--- config.mk ---
export PLATFORM = ihp-sg13g2
export DESIGN_NAME = countdown_timer
export DESIGN_NICKNAME = d
export VERILOG_FILES = /design/src/rtl/countdown_timer.sv
export SDC_FILE = /design/constraint.sdc
export NUM_CORES = 1
export LEC_CHECK = 0
export ABC_AREA = 1
export BUFFER_PORTS_ARGS = -buffer_cell sg13g2_buf_2
export CORE_ASPECT_RATIO = 1.1
export CORE_MARGIN = 24
export CORE_UTILIZATION = 60
export DETAILED_ROUTE_END_ITERATION = 12
export HOLD_SLACK_MARGIN = 0.12
export PLACE_DENSITY = 0.89
export SLEW_MARGIN = 20
export SYNTH_ARGS = -nofsm -noshare
export SYNTH_HDL_FRONTEND = slang
export SYNTH_SLANG_ARGS = --single-unit
--- constraint.sdc ---
create_clock -name clock -period 2.1 [get_ports clock]
set_input_delay 0.21 -clock clock [delete_from_list [all_inputs] [get_ports clock]]
set_output_delay 0.21 -clock clock [all_outputs]
set_load 0.05 [all_outputs]
--- src/rtl/countdown_timer.sv ---
// BCD mm:ss cook-time countdown. A rising edge on load captures the keypad preset,
// start/pause pulses run and halt the count, done pulses once when 00:00 is reached.
module countdown_timer #(
  parameter int unsigned CLK_PER_SEC = 50_000_000
) (
  input  logic       clock,
  input  logic       clear_n,
  input  logic       load,
  input  logic [7:0] preset_min,
  input  logic [7:0] preset_sec,
  input  logic       start,
  input  logic       pause,
  output logic [7:0] min_bcd,
  output logic [7:0] sec_bcd,
  output logic       running,
  output logic       zero,
  output logic       done
);

  localparam int unsigned PW = (CLK_PER_SEC > 1) ? $clog2(CLK_PER_SEC) : 1;
  localparam logic [PW-1:0] PreLast = PW'(CLK_PER_SEC - 1);
  localparam logic [PW-1:0] PreOne  = PW'(1);

  typedef enum logic [1:0] {StIdle, StRunning, StPaused, StDone} state_e;

  state_e        state;
  logic [PW-1:0] prescaler;
  logic          load_q;
  logic          load_armed;
  logic          load_rise;
  logic [7:0]    cap_min, cap_sec;
  logic          cap_zero;
  logic [7:0]    dec_min, dec_sec;
  logic          dec_zero;

  function automatic logic [3:0] clamp_nibble(input logic [3:0] n, input logic [3:0] lim);
    return (n > lim) ? lim : n;
  endfunction

  // A level already high when reset releases must not count as a rising edge, so the
  // detector only arms once load has been seen low after reset.
  always_ff @(posedge clock or negedge clear_n) begin
    if (!clear_n) begin
      load_q     <= 1'b0;
      load_armed <= 1'b0;
    end else begin
      load_q <= load;
      if (!load) load_armed <= 1'b1;
    end
  end

  assign load_rise = load & ~load_q & load_armed;

  // Sanitised preset: nibbles above 9 become 9, seconds tens above 5 becomes 5.
  always_comb begin
    cap_min  = {clamp_nibble(preset_min[7:4], 4'd9), clamp_nibble(preset_min[3:0], 4'd9)};
    cap_sec  = {clamp_nibble(preset_sec[7:4], 4'd5), clamp_nibble(preset_sec[3:0], 4'd9)};
    cap_zero = (cap_min == 8'h00) && (cap_sec == 8'h00);
  end

  // One-second BCD decrement with borrow; never evaluated at 00:00 while counting.
  always_comb begin
    dec_min = min_bcd;
    dec_sec = sec_bcd;
    if (sec_bcd[3:0] != 4'd0) begin
      dec_sec[3:0] = sec_bcd[3:0] - 4'd1;
    end else if (sec_bcd[7:4] != 4'd0) begin
      dec_sec = {sec_bcd[7:4] - 4'd1, 4'd9};
    end else begin
      dec_sec = 8'h59;
      if (min_bcd[3:0] != 4'd0) dec_min[3:0] = min_bcd[3:0] - 4'd1;
      else                      dec_min      = {min_bcd[7:4] - 4'd1, 4'd9};
    end
    dec_zero = (dec_min == 8'h00) && (dec_sec == 8'h00);
  end

  // Control FSM with registered time, zero and done outputs. zero always mirrors the
  // stored time, so it doubles as the time==00:00 qualifier for start.
  always_ff @(posedge clock or negedge clear_n) begin
    if (!clear_n) begin
      state     <= StIdle;
      min_bcd   <= 8'h00;
      sec_bcd   <= 8'h00;
      zero      <= 1'b1;
      done      <= 1'b0;
      prescaler <= '0;
    end else begin
      done <= 1'b0;
      unique case (state)
        StIdle: begin
          if (load_rise) begin
            min_bcd <= cap_min;
            sec_bcd <= cap_sec;
            zero    <= cap_zero;
          end else if (start && !zero) begin
            state     <= StRunning;
            prescaler <= '0;
          end
        end
        StRunning: begin
          if (pause) begin
            state <= StPaused;
          end else if (prescaler == PreLast) begin
            prescaler <= '0;
            min_bcd   <= dec_min;
            sec_bcd   <= dec_sec;
            zero      <= dec_zero;
            if (dec_zero) begin
              state <= StDone;
              done  <= 1'b1;
            end
          end else begin
            prescaler <= prescaler + PreOne;
          end
        end
        StPaused: begin
          if (load_rise) begin
            min_bcd <= cap_min;
            sec_bcd <= cap_sec;
            zero    <= cap_zero;
            state   <= StIdle;
          end else if (start && !pause && !zero) begin
            state     <= StRunning;
            prescaler <= '0;
          end
        end
        StDone: begin
          if (load_rise) begin
            min_bcd <= cap_min;
            sec_bcd <= cap_sec;
            zero    <= cap_zero;
            state   <= StIdle;
          end
        end
        default: state <= StIdle;
      endcase
    end
  end

  assign running = (state == StRunning);

endmodule

# == After elaboration in Yosys (flattened, before gate mapping) ==
# Index checks and enable logic that the tools add are counted.
# W data, S select, Z words.
# totals
regBits,48
out_inout_bits,19
elab_cells,98
# classes
n_addsub,5
order_cmp,4
n_eq_ne,15
muxes,43
n_bitwise,3
reduce_logical,20
# op_table
cell,n
$mux W26,6
$pmux W26 S3,1
$mux W8,9
$logic_not A8 Y1,4
$mux W4,8
$pmux W8 S2,2
$add A26 B1 Y26 const B,1
$eq A26 B26 Y1 const B,1
$mux W2,8
$sub A4 B1 Y4 const B,4
$gt A4 B4 Y1 const B,3
$ne A2 B2 Y1 const B,6
$reduce_and A6 Y1,2
$reduce_bool A4 Y1,3
$pmux W2 S4,1
$mux W1,7
$ne A3 B2 Y1 const B,2
$logic_and A1 B1 Y1,5
$eq A2 B2 Y1 const B,2
$gt A4 B3 Y1 const B,1
$ne A2 B1 Y1 const B,2
$ne A3 B3 Y1 const B,1
$reduce_and A3 Y1,1
$reduce_bool A3 Y1,1
other kinds (7),9

# == Depth between registers and ports, before layout ==
# Gate-level depths: netlist (run 1).
# depth
ltp_word,10
ltp_mapped,14
mapped_depth_nobuf,14

# == Worst setup path after synthesis (run 1) ==
# OpenSTA, ideal clock, no wires.
# synth_timing
path_type,reg2reg
startpoint,reg sec_bcd[0]
endpoint,reg state[1]
setup_ns,0.120
arrival_ns,1.489
t_required_ns,1.980
path_slack_ns,0.491
stages_incl_launch_ff,15
n_path_buf,0
period_less_slack_ns,1.609
cell_sequence,dfrbpq_1 -> nor2_2 -> nand2_2 -> nor3_2 -> nand3_1 -> nor2b_2 -> nand2_1 -> nand2_1 -> nand2_1 -> nor2_1 -> nand3_1 -> nand2_1 -> nand2_1 -> nand2_1 -> nand2_1
# synth_between
elab_chain_cells,6
elab_cells_between_ends,10
cone_classes,1 x add/sub; 1 x eq/ne; 3 x mux; 5 x reduce/logical
# synth_lines
item,line_no,rtl
from (decl),14,"output logic [7:0] sec_bcd,"
from (signal assigned),93,sec_bcd <= cap_sec;
from (signal assigned),106,sec_bcd <= dec_sec;
from (signal assigned),119,sec_bcd <= cap_sec;
$sub A4 B1 Y4 / $reduce_bool A4 Y1 (equally long branches),"66, 65",
$mux W4 / $mux W8 (equally long branches),65,if (sec_bcd[3:0] != 4'd0) begin
$logic_not A8 Y1,74,dec_zero = (dec_min == 8'h00) && (dec_sec == 8'h00);
$logic_and A1 B1 Y1 *,74,
$ne A3 B2 Y1 (no line) *,n/a,
$reduce_and A6 Y1 (no line) *,n/a,
to (signal assigned),81,state <= StIdle;
to (signal assigned),96,state <= StRunning;
to (signal assigned),102,state <= StPaused;
to (decl),26,state_e state;
# Mark *: on every way between the ends. The rest lies on a longest branch, timed or not.
# A chain may end at the register's enable or synchronous reset.

# == Final worst setup path (run 1) ==
# layout_timing
startpoint,reg prescaler[1]
endpoint,reg min_bcd[0]
# layout_between
elab_chain_cells,3
# layout_lines
item,line_no,rtl
from (decl),27,logic [PW-1:0] prescaler;
from (signal assigned),113,prescaler <= prescaler + PreOne;
$eq A26 B26 Y1,103,end else if (prescaler == PreLast) begin
$ne A2 B1 Y1 (no line),n/a,
$reduce_and A3 Y1 (no line),n/a,
to (signal assigned),105,min_bcd <= dec_min;
to (signal assigned),118,min_bcd <= cap_min;
to (signal assigned),129,min_bcd <= cap_min;
to (decl),13,"output logic [7:0] min_bcd,"
# No other way between the ends.

==> flow_summary.json, run 1 <==
{
  "status": "finished clean",
  "clock-root-buffer": "buf_4",
  "max_fanout_violation_count": 0,
  "detailedRoute.firstPassIterationCount": 4,
  "critPathRequiredTime_ps": 2200,
  "synth.top_cell.area_share": 0.462,
  "layout.area.seq_mm2": 0.00235,
  "fin_crit_sh": 0.884,
  "maxClockFrequency_mhz": 539,
  "design.die.area_mm2": 0.0196,
  "layoutNonFillerInstCount": 442,
  "layout_common_cells": "nand2_1 (62), inv_1 (58), dfrbpq_1 (48)",
  "synthesized_netlist_net_count": 400,
  "critPathLaunchType": "register",
  "worst-endpoint-arrival_ps": 1960,
  "synth.yosys.warnings": 1,
  "std_cell_rows": 24,
  "seq_area_frac_synth": 0.462,
  "area_growth_from_synthesis_to_layout_pct": 12.2,
  "cts_tree": "done",
  "gp_congestion": 0.472,
  "grt_overflow_total": 0,
  "drtAntennaViolNets": 0,
  "fin_setup_tns_ps": 0,
  "metal3_length_mm": 4.20,
  "timing_worst_slew_pin_value_ps": 270,
  "total_of_flip_flops_plus_latches_after_synthesis": 48,
  "route.detailed.drc": 0,
  "setup.worst_path.end_class": "register",
  "syn_avg_cell_area_um2": 13.4,
  "max-cap-violations": 0,
  "cts-htree-levels": 3,
  "p_total_mw": 3.31,
  "final_layout_size_suffix_gt1_frac": 0.143,
  "static-leakage-power_nw": 165,
  "finalSetupViolCount": 0,
  "holdCritPathClass": "in2reg",
  "antenna_found_initial": 0,
  "numPortBuffers": 39,
  "max-clock-path-buffers": 2,
  "post-place-ws_ps": 275,
  "die_height_um": 145,
  "grt_max_degree": 9,
  "final_common_cell": "nand2_1",
  "drt_metal2_wl_mm": 5.49,
  "global_route_usage_over_all_layers": 0.0720,
  "die_w_um": 136,
  "wirelength_mm": 10.1,
  "fin_worst_hold_slack_ps": 213,
  "cts.reportedPaths.clkPinSlew_ps": 50,
  "n_antenna_cell": 0,
  "synth_area_mm2": 0.00509,
  "final_critical_path_setup_slack_ps": 244,
  "post-route-cell-area_mm2": 0.00571,
  "final_max_slew_viol_count": 0,
  "vdd_ir_drop_max_v": 0.00939,
  "clock_latency_ps": 230,
  "hold_viol": 0,
  "viasPerCell": 6.06,
  "clock-sinks": 48,
  "grt_pass1_vias": 2697,
  "utilization": 0.720,
  "n_tap_cell": 0,
  "metal4_length_um": 410,
  "area_occupied_by_multi_input_gates_mm2": 0.00235,
  "synthCells": 379,
  "cts_inserted_buffers": 9,
  "synth_area_leader_cell": "dfrbpq_1",
  "grt_pass1_wl_mm": 16.3,
  "largest_fanout_of_any_net_on_the_critical_path": 8,
  "grt_setup_unrepaired": "false",
  "synthDistinctLibCells": 27,
  "vias": 2679,
  "placed_cells_incl_taps": 432,
  "io_pins": 40,
  "fill_cells": 387,
  "final_nets": 465,
  "drt_iter0_drc": 213,
  "criticalPathCategory": "reg2reg",
  "pwr_density_cell_mw_per_mm2": 580,
  "routedWlPerCell_um": 22.9,
  "period_minus_slack_ps": 1860,
  "max_transition_margin": 0.892,
  "start_util": 0.642,
  "clock-skew-final_ps": 8.24,
  "detailedPlacementHpwl_mm": 8.06,
  "core_area_mm2": 0.00793,
  "synth.top_cells.by_area": "dfrbpq_1 (46%), nand2_1 (8.8%), o21ai_1 (7.3%)",
  "dpl_cell_area_mm2": 0.00556
}
critical path, cell delays in order (launching register included):
cell      delay, ps
dfrbpq_1        200
nand2_2          80
nor3_2          150
nand3_1         190
nor2_1          120
inv_1           120
o21ai_1         240
nand2_1         150
buf_1           130
buf_1           160
nor2_1           80
o21ai_1          60
o21ai_1          50
layout make-up:
cell class / count / area share
clock buffer: 9 / 0.0229
multi-input combinational: 264 / 0.412
timing repair buffer: 61 / 0.0948
sequential: 48 / 0.412
inverter: 60 / 0.0585
state kept, by name, indices dropped and copies added (netlist names):
name / count
done: 1
load_armed: 1
load_q: 1
min_bcd: 8
prescaler: 26
sec_bcd: 8
state: 2
zero: 1
cell families (layout without fill, tap and decap cells):
kind of cell | after synthesis | after routing | share of synthesized area
flip-flops | 48 | 48 | 0.462
AND/OR/NAND/NOR | 182 | 182 | 0.304
AO/OA/AOI/OAI | 79 | 79 | 0.149
buffers and inverters | 67 | 130 | 0.0760
XOR/XNOR | 3 | 3 | 0.00856
timing repair:
action	4_1_cts	5_1_grt
gates resized for setup	0	0
endpoints found under the hold margin	1	0
setup buffers	0	0
hold buffers	1	0
worst paths after layout:
| path | startpoint | endpoint | slack [ps] | cells after the start |
|---|---|---|---|---|
| worst max-delay path | prescaler[1] | min_bcd[0] | 240 | 12 |
| worst min-delay path | preset_min[2] | min_bcd[2] | 210 | 3 |
| worst max register to register | prescaler[1] | min_bcd[0] | 240 | 12 |
| worst min register to register | prescaler[19] | prescaler[19] | 280 | 2 |
| max in group asynchronous | clear_n | prescaler[12] | 1430 | 3 |
| min in group asynchronous | clear_n | prescaler[25] | 220 | 1 |
synth_stat cells:
cell type / count
nor3_1: 9
xnor2_1: 3
nand2_2: 2
inv_4: 1
buf_1: 6
nor2_1: 41
nand2_1: 62
a21oi_1: 24
inv_1: 58
nor2b_1: 3
nand2b_1: 8
nor2_2: 4
nand3_1: 28
dfrbpq_1: 48
nor3_2: 4
buf_2: 1
o21ai_1: 41
nor4_1: 6
nand3b_1: 2
nor2b_2: 1
nand4_1: 9
and3_1: 1
inv_2: 1
and2_1: 2
a22oi_1: 7
a21o_1: 4
a221oi_1: 3
power breakdown:
part | internal (mW) | switching (mW)
combinational | 0.401 | 0.943
sequential | 1.51 | 0.105
clock | 0.158 | 0.194
routing by layer:
metal / vias up / share of wire / track usage
Metal3: 77 / 0.42 / 0.106
Metal2: 1185 / 0.54 / 0.189
Metal1: 1417 / - / -
Metal5: - / 0 / 0
Metal4: 0 / 0.041 / 0
Note: power is estimated with default switching activity, not from simulation.
==> inputs of run 2 (changes only) <==
==> constraint.sdc (replaced) <==
create_clock -name clock -period 2.35 [get_ports clock]
set_input_delay 0.235 -clock clock [delete_from_list [all_inputs] [get_ports clock]]
set_output_delay 0.235 -clock clock [all_outputs]
set_load 0.05 [all_outputs]
==> run 2 against run 1 <==
Clock skew barely moved. Register-to-register slack improved by 140 ps. Fmax fell by 5.4%. Count of clock-buffer cells in the layout stayed put. Final cell count decreased by 0.90%. Setup slack better by 140 ps. Sequential power fell by 11%. Wire length is 1.1% lower. Utilization fell by 0.57 points. First-iteration DRC count grew 19%. Flip-flop and latch count stayed put. Largest cell class unchanged.
==> flow_summary.json, run 2 (synthesis results as in run 1) <==
{
  "status": "finished clean",
  "std_cell_rows": 24,
  "antenna_found_initial": 0,
  "routedWlPerCell_um": 22.8,
  "final_common_cell": "nand2_1",
  "crit_chain": "nand2_2 > nor3_2 > nand3_1 > nor2_1 > inv_1 > o21ai_1 > nand2_1 > inv_1 > buf_1 > nand3b_1 > o21ai_1",
  "slowest_stage": "nand2_1",
  "clock_power_share": 0.107,
  "drt_metal2_wl_mm": 5.50,
  "finalSetupViolCount": 0,
  "clock-sinks": 48,
  "critical_path.reg2reg.startpoint": "prescaler[1]",
  "max-cap-violations": 0,
  "area_growth_from_synthesis_to_layout_pct": 11.3,
  "layout_common_cells": "nand2_1 (62), inv_1 (58), dfrbpq_1 (48)",
  "final_max_slew_viol_count": 0,
  "cts_tree": "done",
  "gp_congestion": 0.462,
  "io_pins": 40,
  "grt_use_metal2": 0.190,
  "clock-skew-final_ps": 7.88,
  "clock-root-buffer": "buf_4",
  "placed_cells_incl_taps": 428,
  "max_transition_margin": 0.856,
  "detailedPlacementHpwl_mm": 8.09,
  "start_util": 0.642,
  "final_layout_size_suffix_gt1_frac": 0.142,
  "design.die.area_mm2": 0.0196,
  "drt_iter0_drc": 254,
  "netSwitchingPower_mw": 1.11,
  "worst_path_largest_cell_delay_ps": 250,
  "switching_share": 0.379,
  "grt_setup_unrepaired": "false",
  "grt_overflow_total": 0,
  "criticalPathCategory": "reg2reg",
  "r2r_slack_ps": 390,
  "layout_top_registers": "prescaler: 26 flops, min_bcd: 8 flops, sec_bcd: 8 flops",
  "critPathRequiredTime_ps": 2450,
  "core_area_mm2": 0.00793,
  "critPathLaunchType": "register",
  "layoutNonFillerInstCount": 438,
  "final_nets": 461,
  "n_tap_cell": 0,
  "wirelength_mm": 9.99,
  "viasPerCell": 6.32,
  "grt_pass1_vias": 2739,
  "grt_pass1_wl_mm": 16.5,
  "die_w_um": 136,
  "route.detailed.drc": 0,
  "die_height_um": 145,
  "max-clock-path-buffers": 2,
  "timing_worst_slew_pin_value_ps": 361,
  "metal4_length_um": 443,
  "sequential_power_share": 0.491,
  "vdd_ir_drop_max_v": 0.00485,
  "worst-endpoint-arrival_ps": 2060,
  "hold_viol": 0,
  "final_critical_path_setup_slack_ps": 387,
  "p_total_mw": 2.94,
  "fin_setup_tns_ps": 0,
  "cts_inserted_buffers": 9,
  "post_cts.repair.setup_buffers": 0,
  "max_fanout_violation_count": 0,
  "grt_max_degree": 9,
  "drtAntennaViolNets": 0,
  "setup.worst_path.end_class": "register",
  "period_minus_slack_ps": 1960,
  "numPortBuffers": 39,
  "critical_path.endpoint": "min_bcd[3]",
  "timing.rr.end": "min_bcd[3]",
  "metal3_length_mm": 4.05,
  "r2r.worst_path.cells": 11,
  "crit_start": "prescaler[1]",
  "pwr_density_cell_mw_per_mm2": 519,
  "vias": 2768,
  "power.internal_mw": 1.83,
  "detailedRoute.firstPassIterationCount": 4,
  "grt_busiest_layer": "Metal2",
  "static-leakage-power_nw": 166,
  "fin_crit_sh": 0.835,
  "global_route_usage_over_all_layers": 0.0722,
  "global_routing_metal3_resource_utilization": 0.105,
  "clock_latency_ps": 230,
  "holdCritPathClass": "in2reg",
  "largest_fanout_of_any_net_on_the_critical_path": 8,
  "cts-htree-levels": 3,
  "gr-usage-metal4": 0.00113,
  "n_antenna_cell": 0,
  "cts.reportedPaths.clkPinSlew_ps": 50,
  "register_name_with_the_most_flops": "prescaler",
  "maxClockFrequency_mhz": 510,
  "largest_register_ff_count": 26,
  "p_comb_frac": 0.402,
  "post-place-ws_ps": 414
}
-- run 2: cell types whose count changed in the layout (fill, tap and decap cells not counted), sizes merged --
cell / change
buf: -4
-- run 2: timing repair --
item | CTS | global route
hold buffers | 1 | 0
resized for setup | 0 | 0
endpoints found under the hold margin | 1 | 0
-- run 2: power groups by stage --
stage	Combinational, mW	Sequential (mW)	Clock (mW)
6_report	1.18	1.44	0.316
5_1_grt	1.31	1.46	0.352
4_1_cts	1.18	1.44	0.321
3_5_place_dp	1.17	1.46	0
3_3_place_gp	1.14	1.45	0
2_1_floorplan	0.660	1.62	0
-- run 2: worst min-delay path by stage --
stage / from / to / slack, ps / cells after the start
after floorplan: prescaler[19] / prescaler[19] / 260 / 2
final: preset_min[2] / min_bcd[2] / 220 / 3
after global routing: preset_min[2] / min_bcd[2] / 230 / 3
after CTS: preset_min[2] / min_bcd[2] / 210 / 3
after global placement: load_armed / load_armed / 280 / 1
after detailed placement: prescaler[15] / prescaler[15] / 280 / 1
-- run 2: critical path, delay by kind of cell, from the launching register on --
| kind | cells | cell delay (ps) |
|---|---|---|
| compound gates | 2 | 280 |
| simple gates | 6 | 850 |
| buf+inv | 3 | 500 |
| flops | 1 | 200 |
-- run 2: cell type report --
class | count | area (um^2)
inverter | 60 | 334
timing repair buffer | 57 | 495
multi-input combinational | 264 | 2350
fill | 389 | 2260
clock buffer | 9 | 131
sequential | 48 | 2350
-- run 2: routing by layer --
metal	up-vias	part of all wire
Metal5	-	0
Metal3	98	0.41
Metal4	0	0.044
Metal1	1414	-
Metal2	1256	0.55
-- run 2: metrics by stage --
stage	hold WS, ps	instance area [um^2]	utilization
2_1_floorplan	262	5090	-
3_3_place_gp	275	5510	0.696
3_5_place_dp	281	5510	0.696
4_1_cts	214	5660	0.714
5_1_grt	226	5660	0.714
6_report	225	5660	0.714
==> inputs of run 3 (changes only) <==
--- a/config.mk
+++ b/config.mk
@@ -9,10 +9,10 @@
 export BUFFER_PORTS_ARGS = -buffer_cell sg13g2_buf_2
 export CORE_ASPECT_RATIO = 1.1
 export CORE_MARGIN = 24
-export CORE_UTILIZATION = 60
+export CORE_UTILIZATION = 52
 export DETAILED_ROUTE_END_ITERATION = 12
 export HOLD_SLACK_MARGIN = 0.12
-export PLACE_DENSITY = 0.89
+export PLACE_DENSITY = 0.82
 export SLEW_MARGIN = 20
 export SYNTH_ARGS = -nofsm -noshare
 export SYNTH_HDL_FRONTEND = slang
==> constraint.sdc (replaced) <==
create_clock -name clock -period 1.7 [get_ports clock]
set_input_delay 0.17 -clock clock [delete_from_list [all_inputs] [get_ports clock]]
set_output_delay 0.17 -clock clock [all_outputs]
set_load 0.05 [all_outputs]
==> run 3 against run 2 <==
Via count decreased by 0.65%. Combinational power increased by 47%. Clock skew decreased by 4.8 ps. Critical path depth increased by 4. Register-to-register slack got worse by 290 ps. Sequential power increased by 38%. Non-clock buffer count increased by 18. Setup slack got worse by 290 ps. Sequential share of layout area decreased by 1.2 points. Clock power increased by 36%. Count of clock-buffer cells in the layout unchanged. Hold slack got worse by 57 ps. Largest cell class is now multi-input gates. Largest power group unchanged.
==> flow_summary.json, run 3 (synthesis results as in run 1) <==
{
  "fin_crit_sh": 0.943,
  "dr.max_layer_used": "Metal4",
  "max_transition_margin": 0.903,
  "detailedPlacementHpwl_mm": 7.96,
  "global_route_usage_over_all_layers": 0.0644,
  "max-clock-path-buffers": 2,
  "numPortBuffers": 39,
  "register_name_with_the_most_flops": "prescaler",
  "fill_cells": 500,
  "cts_tree": "done",
  "metal4_length_um": 377,
  "largest_register_ff_count": 26,
  "final_layout_size_suffix_gt1_frac": 0.158,
  "fin_worst_hold_slack_ps": 168,
  "core_area_mm2": 0.00925,
  "gp_congestion": 0.465,
  "final_max_slew_viol_count": 0,
  "cts_inserted_buffers": 9,
  "status": "finished clean",
  "period_minus_slack_ps": 1600,
  "n_tap_cell": 0,
  "worst-endpoint-arrival_ps": 1730,
  "io_pins": 40,
  "die_w_um": 142,
  "setup.worst_path.end_class": "register",
  "clock-skew-final_ps": 3.11,
  "hold_viol": 0,
  "viasPerCell": 6.03,
  "vias": 2750,
  "grt_overflow_total": 0,
  "static-leakage-power_nw": 238,
  "clock-sinks": 48,
  "finalSetupViolCount": 0,
  "antenna_found_initial": 0,
  "critPathLaunchType": "register",
  "routedWlPerCell_um": 21.9,
  "route.detailed.drc": 0,
  "wirelength_mm": 9.97,
  "drtAntennaViolNets": 0,
  "max-cap-violations": 0,
  "std_cell_rows": 26,
  "final_common_cell": "nand2_1",
  "n_antenna_cell": 0,
  "grt_max_degree": 9,
  "die_height_um": 152,
  "drt_iter0_drc": 226,
  "p_total_mw": 4.15,
  "post-place-ws_ps": 31.8,
  "start_util": 0.550,
  "timing_worst_slew_pin_value_ps": 242,
  "max_fanout_violation_count": 0,
  "placed_cells_incl_taps": 437,
  "vdd_ir_drop_max_v": 0.00733,
  "layoutNonFillerInstCount": 456,
  "cts.reportedPaths.clkPinSlew_ps": 50,
  "criticalPathCategory": "reg2reg",
  "r2r_slack_ps": 100,
  "grt_setup_unrepaired": "true",
  "largest_fanout_of_any_net_on_the_critical_path": 4,
  "final_nets": 479,
  "area_growth_from_synthesis_to_layout_pct": 14.6,
  "cts-htree-levels": 3,
  "critPathRequiredTime_ps": 1820,
  "layout_common_cells": "nand2_1 (60), inv_1 (57), dfrbpq_1 (48)",
  "grt_pass1_wl_mm": 16.0,
  "clock-root-buffer": "buf_4",
  "utilization": 0.630,
  "design.die.area_mm2": 0.0216,
  "final_critical_path_setup_slack_ps": 96.7,
  "clock_latency_ps": 230,
  "maxClockFrequency_mhz": 624,
  "holdCritPathClass": "in2reg",
  "metal3_length_mm": 4.19,
  "drt_metal2_wl_mm": 5.40,
  "layout_top_registers": "prescaler: 26 flops, min_bcd: 8 flops, sec_bcd: 8 flops",
  "pwr_density_cell_mw_per_mm2": 713,
  "grt_pass1_vias": 2706,
  "detailedRoute.firstPassIterationCount": 4
}
## run 3: stage by stage
stage	instance area [um^2]	setup TNS [ps]
6_report	5830	0
5_1_grt	5830	-186
4_1_cts	5730	0
3_5_place_dp	5580	0
3_3_place_gp	5580	0
2_1_floorplan	5090	0
## run 3: layer usage
metal | vias up | track usage
Metal2 | 1224 | 0.165
Metal3 | 82 | 0.0987
Metal1 | 1444 | -
Metal5 | - | 0
Metal4 | 0 | 0
## run 3: critical path, cell delays in order (launching register included)
cell and delay (ps):
dfrbpq_1 210, nor2_2 100, nand2_2 100, nor3_2 160, buf_2 130, nand2_1 80
nand2_1 60, nand2_1 90, nor2b_1 70, nand2_1 70, nor3_2 100, nand3_1 90
nand2_1 70, nand2_1 80, nand2_1 50, nand2_1 40
## run 3: path summary, 6_finish.rpt
check / startpoint / endpoint / cells past startpoint
worst max-delay path: sec_bcd[2] / state[1] / 15
worst min-delay path: preset_min[6] / min_bcd[6] / 3
worst max register to register: sec_bcd[2] / state[1] / 15
worst min register to register: prescaler[5] / prescaler[5] / 2
max in group asynchronous: clear_n / prescaler[24] / 3
min in group asynchronous: clear_n / state[1] / 1
## run 3: power breakdown
group / internal, mW / total (mW) / switching, mW
sequential: 1.86 / 1.99 / 0.129
clock: 0.195 / 0.429 / 0.235
combinational: 0.529 / 1.73 / 1.20
total: 2.59 / 4.15 / 1.57
## run 3: repair_timing
item / 4_1_cts / 5_1_grt
setup endpoints to repair: 0 / 20
hold endpoints to repair: 2 / 0
resized for setup: 0 / 8
hold buffers: 1 / 0
setup buffers: 0 / 9
## run 3: layout make-up
type	instances	area [um^2]	area share
Multi-Input combinational cell	264	2380	0.408
Sequential cell	48	2350	0.403
Timing Repair Buffer	75	631	0.108
Inverter	60	336	0.0576
Clock buffer	9	131	0.0224
